[config.mk]
export PLATFORM = asap7
export DESIGN_NAME = mdu_iter
export DESIGN_NICKNAME = d
export VERILOG_FILES = /design/src/rtl/mdu_pkg.sv /design/src/rtl/mdu_div_iter.sv /design/src/rtl/mdu_iter.sv
export SDC_FILE = /design/constraint.sdc
export NUM_CORES = 2
export LEC_CHECK = 0
export ABC_AREA = 1
export BUFFER_PORTS_ARGS = -buffer_cell BUFx2_ASAP7_75t_R
export CAP_MARGIN = 20
export CORE_MARGIN = 1
export CORE_UTILIZATION = 50
export CORNER = TC
export DETAILED_ROUTE_END_ITERATION = 8
export HOLD_SLACK_MARGIN = 8.0
export PLACE_DENSITY = 0.68
export SKIP_LAST_GASP = 1
export SLEW_MARGIN = 30
export SYNTH_ARGS = -nofsm -noshare
export SYNTH_HDL_FRONTEND = slang
export SYNTH_HIERARCHICAL = 1
export SYNTH_MINIMUM_KEEP_SIZE = 0
export SYNTH_SLANG_ARGS = --single-unit
[constraint.sdc]
# times in ps, capacitances in fF
create_clock -name clk -period 2490 [get_ports clk]
set_input_delay 249 -clock clk [delete_from_list [all_inputs] [get_ports clk]]
set_output_delay 249 -clock clk [all_outputs]
set_load 1 [all_outputs]
[src/rtl/mdu_pkg.sv]
// ============================================================================
// Module      : mdu_pkg
// Description : Shared op codes, FSM state encoding and default sizes for the
//               iterative multiply/divide unit.
// Revision    : 1.0  initial release
// ============================================================================
`default_nettype none

package mdu_pkg;

    localparam int c_DEF_WIDTH      = 32;
    localparam int c_DEF_MUL_CYCLES = 5;

    localparam logic [3:0] c_OP_NONE  = 4'b0000;
    localparam logic [3:0] c_OP_MULT  = 4'b0001;
    localparam logic [3:0] c_OP_MULTU = 4'b0010;
    localparam logic [3:0] c_OP_DIV   = 4'b0011;
    localparam logic [3:0] c_OP_DIVU  = 4'b0100;
    localparam logic [3:0] c_OP_MTHI  = 4'b0101;
    localparam logic [3:0] c_OP_MTLO  = 4'b0110;
    localparam logic [3:0] c_OP_MADD  = 4'b0111;
    localparam logic [3:0] c_OP_MADDU = 4'b1000;
    localparam logic [3:0] c_OP_MSUB  = 4'b1001;
    localparam logic [3:0] c_OP_MSUBU = 4'b1010;

    typedef enum logic [1:0] {
        S_IDLE = 2'd0,
        S_MUL  = 2'd1,
        S_DIV  = 2'd2
    } mdu_state_e;

endpackage

`default_nettype wire

[src/rtl/mdu_div_iter.sv]
// ============================================================================
// Module      : mdu_div_iter
// Description : Radix-2 restoring divider, one quotient bit per step, with a
//               combinational sign fix-up presented while o_done is high.
// Revision    : 1.0  initial release
// ============================================================================
`default_nettype none

module mdu_div_iter
    import mdu_pkg::*;
#(
    parameter int WIDTH = c_DEF_WIDTH
) (
    input  logic             clk,
    input  logic             rst,
    input  logic             i_load,
    input  logic             i_step,
    input  logic             i_sgn,
    input  logic [WIDTH-1:0] i_a,
    input  logic [WIDTH-1:0] i_b,
    output logic             o_done,
    output logic [WIDTH-1:0] o_quo,
    output logic [WIDTH-1:0] o_rem
);

    localparam int c_CNT_W = $clog2(WIDTH + 1);

    logic [c_CNT_W-1:0] r_cnt;
    logic [WIDTH-1:0]   r_rem;
    logic [WIDTH-1:0]   r_quo;
    logic [WIDTH-1:0]   r_dvs;
    logic [WIDTH-1:0]   r_dvd;
    logic               r_neg_q;
    logic               r_neg_r;
    logic               r_dbz;

    logic [WIDTH-1:0]   w_a_mag;
    logic [WIDTH-1:0]   w_b_mag;
    logic [WIDTH:0]     w_shift;
    logic               w_fit;

    assign w_a_mag = (i_sgn && i_a[WIDTH-1]) ? -i_a : i_a;
    assign w_b_mag = (i_sgn && i_b[WIDTH-1]) ? -i_b : i_b;

    // Partial remainder needs one extra bit for the trial compare; the
    // restored value always fits back into WIDTH bits.
    assign w_shift = {r_rem, r_quo[WIDTH-1]};
    assign w_fit   = (w_shift >= {1'b0, r_dvs});

    always_ff @(posedge clk) begin
        if (rst) begin
            r_cnt   <= '0;
            r_rem   <= '0;
            r_quo   <= '0;
            r_dvs   <= '0;
            r_dvd   <= '0;
            r_neg_q <= 1'b0;
            r_neg_r <= 1'b0;
            r_dbz   <= 1'b0;
        end else if (i_load) begin
            r_cnt   <= c_CNT_W'(WIDTH);
            r_rem   <= '0;
            r_quo   <= w_a_mag;
            r_dvs   <= w_b_mag;
            r_dvd   <= i_a;
            r_neg_q <= i_sgn & (i_a[WIDTH-1] ^ i_b[WIDTH-1]);
            r_neg_r <= i_sgn & i_a[WIDTH-1];
            r_dbz   <= (i_b == '0);
        end else if (i_step && (r_cnt != '0)) begin
            r_cnt <= r_cnt - c_CNT_W'(1);
            r_rem <= w_fit ? (w_shift[WIDTH-1:0] - r_dvs) : w_shift[WIDTH-1:0];
            r_quo <= {r_quo[WIDTH-2:0], w_fit};
        end
    end

    // The cycle after the last shift is the fix-up cycle.
    assign o_done = (r_cnt == '0);
    assign o_quo  = r_dbz ? '1    : (r_neg_q ? -r_quo : r_quo);
    assign o_rem  = r_dbz ? r_dvd : (r_neg_r ? -r_rem : r_rem);

endmodule

`default_nettype wire

[src/rtl/mdu_iter.sv]
// ============================================================================
// Module      : mdu_iter
// Description : Multi-cycle multiply/divide unit owning HI/LO. Define
//               MDU_MADD_EN to build the madd/maddu/msub/msubu accumulate ops.
// Revision    : 1.0  initial release
// ============================================================================
`default_nettype none

module mdu_iter
    import mdu_pkg::*;
#(
    parameter int WIDTH      = c_DEF_WIDTH,
    parameter int MUL_CYCLES = c_DEF_MUL_CYCLES
) (
    input  logic             clk,
    input  logic             reset,
    input  logic             start,
    input  logic [3:0]       op,
    input  logic [WIDTH-1:0] a,
    input  logic [WIDTH-1:0] b,
    input  logic             cancel,
    output logic             busy,
    output logic [WIDTH-1:0] hi,
    output logic [WIDTH-1:0] lo
);

    localparam int c_CNT_W = $clog2(MUL_CYCLES + 1);

    mdu_state_e         r_state;
    mdu_state_e         w_state_nxt;
    logic [c_CNT_W-1:0] r_cnt;
    logic [WIDTH-1:0]   r_opa;
    logic [WIDTH-1:0]   r_opb;
    logic               r_sgn;
    logic [WIDTH-1:0]   r_hi;
    logic [WIDTH-1:0]   r_lo;
    logic               r_busy;

    logic               w_accept;
    logic               w_is_mul;
    logic               w_is_div;
    logic               w_is_mthi;
    logic               w_is_mtlo;
    logic               w_sgn;
    logic               w_mul_wr;
    logic               w_div_wr;
    logic               w_div_step;
    logic               w_div_done;
    logic [WIDTH-1:0]   w_div_quo;
    logic [WIDTH-1:0]   w_div_rem;
    logic [2*WIDTH-1:0] w_ext_a;
    logic [2*WIDTH-1:0] w_ext_b;
    logic [2*WIDTH-1:0] w_prod;
    logic [2*WIDTH-1:0] w_mul_res;
`ifdef MDU_MADD_EN
    logic               w_acc_add;
    logic               w_acc_sub;
    logic               r_acc_add;
    logic               r_acc_sub;
`endif

    always_comb begin
        w_is_mul  = 1'b0;
        w_is_div  = 1'b0;
        w_is_mthi = 1'b0;
        w_is_mtlo = 1'b0;
        w_sgn     = 1'b0;
`ifdef MDU_MADD_EN
        w_acc_add = 1'b0;
        w_acc_sub = 1'b0;
`endif
        case (op)
            c_OP_MULT:  begin w_is_mul = 1'b1; w_sgn = 1'b1; end
            c_OP_MULTU: w_is_mul = 1'b1;
            c_OP_DIV:   begin w_is_div = 1'b1; w_sgn = 1'b1; end
            c_OP_DIVU:  w_is_div = 1'b1;
            c_OP_MTHI:  w_is_mthi = 1'b1;
            c_OP_MTLO:  w_is_mtlo = 1'b1;
`ifdef MDU_MADD_EN
            c_OP_MADD:  begin w_is_mul = 1'b1; w_sgn = 1'b1; w_acc_add = 1'b1; end
            c_OP_MADDU: begin w_is_mul = 1'b1; w_acc_add = 1'b1; end
            c_OP_MSUB:  begin w_is_mul = 1'b1; w_sgn = 1'b1; w_acc_sub = 1'b1; end
            c_OP_MSUBU: begin w_is_mul = 1'b1; w_acc_sub = 1'b1; end
`endif
            default: ;
        endcase
    end

    // A cancel arriving with start drops the start, mthi/mtlo included.
    assign w_accept = start & ~cancel & (r_state == S_IDLE);

    always_ff @(posedge clk) begin
        if (reset) begin
            r_state <= S_IDLE;
        end else begin
            r_state <= w_state_nxt;
        end
    end

    always_comb begin
        w_state_nxt = r_state;
        w_mul_wr    = 1'b0;
        w_div_wr    = 1'b0;
        w_div_step  = 1'b0;
        case (r_state)
            S_IDLE: begin
                if (w_accept && w_is_mul) begin
                    w_state_nxt = S_MUL;
                end else if (w_accept && w_is_div) begin
                    w_state_nxt = S_DIV;
                end
            end
            S_MUL: begin
                if (cancel) begin
                    w_state_nxt = S_IDLE;
                end else if (r_cnt == c_CNT_W'(1)) begin
                    w_mul_wr    = 1'b1;
                    w_state_nxt = S_IDLE;
                end
            end
            S_DIV: begin
                w_div_step = 1'b1;
                if (cancel) begin
                    w_state_nxt = S_IDLE;
                end else if (w_div_done) begin
                    w_div_wr    = 1'b1;
                    w_state_nxt = S_IDLE;
                end
            end
            default: w_state_nxt = S_IDLE;
        endcase
    end

    assign w_ext_a = r_sgn ? {{WIDTH{r_opa[WIDTH-1]}}, r_opa} : {{WIDTH{1'b0}}, r_opa};
    assign w_ext_b = r_sgn ? {{WIDTH{r_opb[WIDTH-1]}}, r_opb} : {{WIDTH{1'b0}}, r_opb};
    assign w_prod  = w_ext_a * w_ext_b;

`ifdef MDU_MADD_EN
    // Accumulation reads HI/LO at completion; nothing else can write them
    // while the multiply is in flight.
    always_comb begin
        w_mul_res = w_prod;
        if (r_acc_add) begin
            w_mul_res = {r_hi, r_lo} + w_prod;
        end else if (r_acc_sub) begin
            w_mul_res = {r_hi, r_lo} - w_prod;
        end
    end
`else
    assign w_mul_res = w_prod;
`endif

    mdu_div_iter #(
        .WIDTH (WIDTH)
    ) u_div (
        .clk    (clk),
        .rst    (reset),
        .i_load (w_accept & w_is_div),
        .i_step (w_div_step),
        .i_sgn  (w_sgn),
        .i_a    (a),
        .i_b    (b),
        .o_done (w_div_done),
        .o_quo  (w_div_quo),
        .o_rem  (w_div_rem)
    );

    always_ff @(posedge clk) begin
        if (reset) begin
            r_cnt  <= '0;
            r_opa  <= '0;
            r_opb  <= '0;
            r_sgn  <= 1'b0;
            r_hi   <= '0;
            r_lo   <= '0;
            r_busy <= 1'b0;
`ifdef MDU_MADD_EN
            r_acc_add <= 1'b0;
            r_acc_sub <= 1'b0;
`endif
        end else begin
            r_busy <= (w_state_nxt != S_IDLE);
            if (w_accept && w_is_mul) begin
                r_opa <= a;
                r_opb <= b;
                r_sgn <= w_sgn;
                r_cnt <= c_CNT_W'(MUL_CYCLES);
`ifdef MDU_MADD_EN
                r_acc_add <= w_acc_add;
                r_acc_sub <= w_acc_sub;
`endif
            end else if (r_state == S_MUL) begin
                r_cnt <= cancel ? '0 : (r_cnt - c_CNT_W'(1));
            end

            if (w_mul_wr) begin
                {r_hi, r_lo} <= w_mul_res;
            end else if (w_div_wr) begin
                r_hi <= w_div_rem;
                r_lo <= w_div_quo;
            end else if (w_accept && w_is_mthi) begin
                r_hi <= a;
            end else if (w_accept && w_is_mtlo) begin
                r_lo <= a;
            end
        end
    end

    assign busy = r_busy;
    assign hi   = r_hi;
    assign lo   = r_lo;

endmodule

`default_nettype wire

==> Word level (Yosys, flattened, before mapping) <==
Cells that the tools add are included.
{ "op_classes": {"reduce_logical": 22, "magnitude_cmp": 1, "mul": 1, "n_mux": 42, "n_eq_ne": 10, "add_sub_neg": 7, "bitwise_logic": 7} }
{ "op_table": {"columns": ["operator", "count"], "rows": [
  ["$mux 32", 16],
  ["$mux 64", 2],
  ["$neg 32->32", 4],
  ["$mul 64x64->64", 1],
  ["$ge 33x32->1", 1],
  ["$logic_not 32->1", 1],
  ["$sub 32x32->32", 1],
  ["$eq 4x3->1 const B", 3],
  ["$mux 1", 12],
  ["$mux 2", 6],
  ["$mux 6", 2],
  ["$reduce_or 2->1", 5],
  ["$mux 3", 3],
  ["$eq 4x2->1 const B", 2],
  ["$logic_and 1x1->1", 7],
  ["$logic_not 6->1", 1],
  ["$pmux 2 s3", 1],
  ["$reduce_bool 2->1", 3],
  ["$reduce_bool 3->1", 2],
  ["$reduce_bool 6->1", 1],
  ["$sub 6x1->6 const B", 1],
  ["$and 1x1->1", 5],
  ["$eq 4x1->1 const B", 1],
  ["$eq 3x1->1 const B", 1],
  ["other kinds (8)", 8]
]} }
{ "word_totals": {"out_inout_bits": 65, "elab_cells": 108, "reg_bits": 272, "input_bits": 72} }

==> Depth between registers and ports, before layout <==
{ "depth": {"ltp_word": 8, "depth_mapped": 48, "ltp_nobuf": 45} }

==> Hierarchy <==
Netlist, hierarchy kept.
{ "by_module_without_submodules": {"columns": ["module", "seq_area_each_um2", "area_per_inst_um2", "instances", "cells_each"], "rows": [
  ["mdu_iter", 39.366, 780.045, 1, 7402],
  ["mdu_div_iter", 39.949, 209.792, 1, 1852]
]} }

==> Least setup slack after synthesis <==
No wires, ideal clock.
{ "synth_timing": {"kind": "reg-to-reg", "start": "register r_sgn", "end": "register r_hi[25] (netlist: hi[25])", "path_stages_with_launch": 34, "required_time_ps": 2468.4, "path_buffers": 5, "synth_period_minus_slack_ps": 1432.7, "setup_time_ps": 21.6, "path_slack_ps": 1057.3, "arrival_time_ps": 1411.1, "path_cell_list": "DFFHQNx1 INVx1 BUFx6f BUFx2 BUFx2 BUFx2 AO32x1 INVx1 FAx1 BUFx2 AO21x1 INVx1 FAx1 INVx1 FAx1 XOR2x2 XOR2x2 FAx1 INVx1 FAx1 INVx1 FAx1 INVx1 FAx1 XOR2x2 AND2x2 AND2x2 AND2x2 AO221x1 AO21x1 OR3x1 AO21x1 AO21x1 AOI21x1"} }
{ "synth_between": {"elab_chain_len": 3, "elab_cells_between_ends": 4, "cone_classes": "mul (1); mux (3)"} }
{ "synth_rtl": {"columns": ["item", "line", "text"], "rows": [
  ["start: declaration", "mdu_iter.sv:34", "logic r_sgn;"],
  ["start signal: assignment", "mdu_iter.sv:186", "r_sgn <= w_sgn;"],
  ["$mux 64 (on tied branches)", "mdu_iter.sv:134, mdu_iter.sv:135", null],
  ["$mul 64x64->64 *", "mdu_iter.sv:136", "assign w_prod = w_ext_a * w_ext_b;"],
  ["$mux 32 *", "mdu_iter.sv:196", "if (w_mul_wr) begin"],
  ["end signal: assignment", "mdu_iter.sv:197", "{r_hi, r_lo} <= w_mul_res;"],
  ["end signal: assignment", "mdu_iter.sv:199", "r_hi <= w_div_rem;"],
  ["end: declaration", "mdu_iter.sv:35", "logic [WIDTH-1:0] r_hi;"]
]} }
Mark *: on every way between the ends. The rest lies on a longest branch, timed or not.
A chain may end at the register's enable or synchronous reset.

==> Worst setup path after layout <==
{ "layout_timing": {"start": "register r_opa[31]", "end": "register r_hi[25] (netlist: hi[25])"} }
{ "layout_between": {"elab_chain_len": 3} }
{ "layout_rtl": {"columns": ["item", "line", "text"], "rows": [
  ["start: declaration", "mdu_iter.sv:32", "logic [WIDTH-1:0] r_opa;"],
  ["start signal: assignment", "mdu_iter.sv:171", "r_opa <= '0;"],
  ["start signal: assignment", "mdu_iter.sv:184", "r_opa <= a;"],
  ["$mux 64", "mdu_iter.sv:134", "assign w_ext_a = r_sgn ? {{WIDTH{r_opa[WIDTH-1]}}, r_opa} : {{WIDTH{1'b0}}, r_opa};"],
  ["$mul 64x64->64", "mdu_iter.sv:136", null],
  ["$mux 32", "mdu_iter.sv:196", null]
]} }
No other way between the ends.

==> reports/results.ini <==
[status]
outcome=complete, no violations

[floorplan]
core_area_sq_mm=0.00197
die_w_microns=46.5
floorplan.rows=164
dieArea_sq_mm=0.00216
num_io_pins=137
start_util_pct=50.3
dieHeight_microns=46.5

[clock_tree]
htree_levels=1
cts_buffers=19
cts.hold.buffers_added=0
cts_resized=0
post-cts-setup-buffers=0
cts_tree=built
clk_root_buffer_cell=BUFx16f
cts_sinks=272
cts.clk_slew.worst_paths_ps=16
clk_path_buf_depth=3
clock_latency_ps=81

[global_routing]
grt_pass1_vias=67994
grt_max_degree=76
grt_pass1_wl_mm=41.3
grt_usage_pct=15.7
grt.overflow.total=0

[timing]
fmax_mhz=641
whs_ps=53.6
finalMaxSlewViolations=0
max_slew_margin_pct=27.7
finalHoldViolations=0
skew_ps=9.41
tightest_slew_ps=231
tns_ps=0
period_share_pct=62.6
grt_setup_unrepaired=false
setup_viol=0
min_period_ps=1560

[pwr]
vdd_drop_max_v=0.000696
p_leak_nw=1060
powerDensity_mw_per_mm2=380

[yosys]
ys_ff_latch=272
synth_cell_types=50
yosys_warnings=33
ys_seq_area_share_pct=8.01
syn-instance-count=9254
syn-num-nets=10531
syn_area_per_cell_sq_um=0.107
postSynth.asyncResetShare_pct=0
synth_ff_type=DFFHQNx1
syn-cell-area_sq_um=990

[worst_setup_path]
crit_cells=36
end_kind=flop
cpMaxStageDelayCell=FAx1
crit_start=r_opa[31]
cp_data_required_time_ps=2557
worstReg2RegEnd=hi[25]
start_kind=flop
reg2reg_from=r_opa[31]
crit_fanout=27
r2r_slack_ps=930
path_buf_inv=12
slowest_delay_ps=124
ff2ff_path_depth=36
endpoint=hi[25]
path_class=reg2reg
crit_family=adder cells
worstPathArrival_ps=1627

[route]
wl_per_cell_microns=2.96
ant_nets=0
vias_per_cell=7.53
drt_iter0_markers=1264
post-route-drc-count=0
vias=71891
drt_first_pass_iters=5
wirelength_mm=28.3

[layout]
fin_nets=10397
antenna_cells=0
final_common_cell=INVx1
drive_gt1_share_pct=20.5
area.growth.synth_to_final_pct=1.38
fillCellCount=10447
final_cell_mix=2557 x INVx1, 1359 x NOR2x1, 1205 x FAx1

[placed_design]
io_buffers=136
place_congestion=0.683
place_hpwl_mm=23.4

[worst_hold_path]
hp-class=reg2reg
min_from=u_div/r_dvd[21]

[run]
cap_violations=0

power breakdown:
part | switching [mW] | internal, mW | total [mW]
clock network | 0.0540 | 0.0839 | 0.138
logic | 0.0704 | 0.0349 | 0.106
registers | 0.00370 | 0.133 | 0.137
total | 0.128 | 0.252 | 0.381
kinds of logic (layout without fill, tap and decap cells):
kind of cell | count (synthesis) | after routing | share of synthesized area (%)
adders and majority gates | 1265 | 1265 | 25.6
buffers and inverters | 2986 | 2865 | 14.7
DFF | 272 | 272 | 8.01
and+or+nand+nor | 2568 | 2568 | 23.7
xor gates and xnor gates | 812 | 812 | 13.2
AOI/OAI and AO/OA | 1351 | 1351 | 14.7
worst min-delay path by stage:
stage / end / slack (ps) / depth (start not counted)
global placement: u_div/r_dvd[21] / 52 / 1
floorplan: u_div/r_dvd[21] / 51 / 1
CTS: u_div/r_dvd[21] / 53 / 1
detailed placement: u_div/r_dvd[21] / 53 / 1
finish: u_div/r_dvd[21] / 54 / 1
global route: u_div/r_dvd[12] / 56 / 1
per-layer routing:
layer | vias to the layer above | track usage, % | routed length [microns]
M3 | 5597 | 33.8 | 14600
M5 | 37 | 5.19 | 1560
M7 | - | 0.197 | 50
M1 | 24031 | - | -
M2 | 41564 | 32.2 | 8090
M6 | 11 | 0.00859 | 38
M4 | 651 | 4.99 | 3960
cells in the mapped netlist (40+ instances only):
| master | number | area, sq um |
|---|---|---|
| XNOR2x2 | 123 | 19.7 |
| NAND3x1 | 56 | 8.98 |
| OR3x1 | 40 | 3.50 |
| FAx1 | 1205 | 246 |
| AND3x1 | 115 | 10.1 |
| OA21x2 | 229 | 23.4 |
| BUFx2 | 361 | 26.3 |
| AO22x1 | 41 | 5.38 |
| DFFHQNx1 | 272 | 79.3 |
| MAJx2 | 60 | 7.87 |
| INVx1 | 2563 | 112 |
| NAND2x1 | 528 | 46.2 |
| AOI21x1 | 337 | 39.3 |
| XOR2x2 | 681 | 109 |
| NOR2x1 | 1359 | 119 |
| AO21x1 | 436 | 38.1 |
| AND2x2 | 342 | 29.9 |
| OAI21x1 | 184 | 21.5 |
stage by stage:
stage / power, mW / utilization (%) / area (sq um) / instances / setup WS, ps
3_3_place_gp: 0.245 / 50.2 / 989 / 9490 / 884
4_1_cts: 0.379 / 50.8 / 1000 / 9533 / 966
5_1_grt: 0.388 / 51.0 / 1000 / 9544 / 896
2_1_floorplan: 0.228 / - / 990 / 9254 / 1057
3_5_place_dp: 0.246 / 50.3 / 990 / 9499 / 968
6_report: 0.381 / 51.0 / 1000 / 9544 / 930
worst reg2reg max path: cells and delay by family (launching register included):
kind,cells,stage delay (ps)
AO/OA/AOI/OAI,9,297
XOR/XNOR,3,130
adder cells (fa/ha/maj),7,483
buffers and inverters,12,390
flip-flops,1,50
AND/OR/NAND/NOR,5,199
cell type report:
| cell class | instances | area (sq um) | area share [%] |
|---|---|---|---|
| Multi-Input combinational cell | 5996 | 765 | 76.2 |
| Sequential cell | 272 | 79.7 | 7.94 |
| Inverter | 2582 | 113 | 11.3 |
| Timing Repair Buffer | 249 | 23.4 | 2.33 |
| Clock inverter | 7 | 0.904 | 0.0901 |
| Tap cell | 411 | 12.0 | 1.19 |
| Clock buffer | 27 | 9.21 | 0.918 |
flip-flops by register name (all words and copies together) (netlist names):
name / cells
u_div/r_neg_r: 1
u_div/r_dbz: 1
u_div/r_dvs: 32
u_div/r_cnt: 6
r_sgn: 1
u_div/r_dvd: 32
hi: 32
r_cnt: 3
u_div/r_quo: 32
r_opa: 32
lo: 32
busy: 1
r_opb: 32
u_div/r_neg_q: 1
u_div/r_rem: 32
r_state: 2
(Power assumes the default switching activity.)
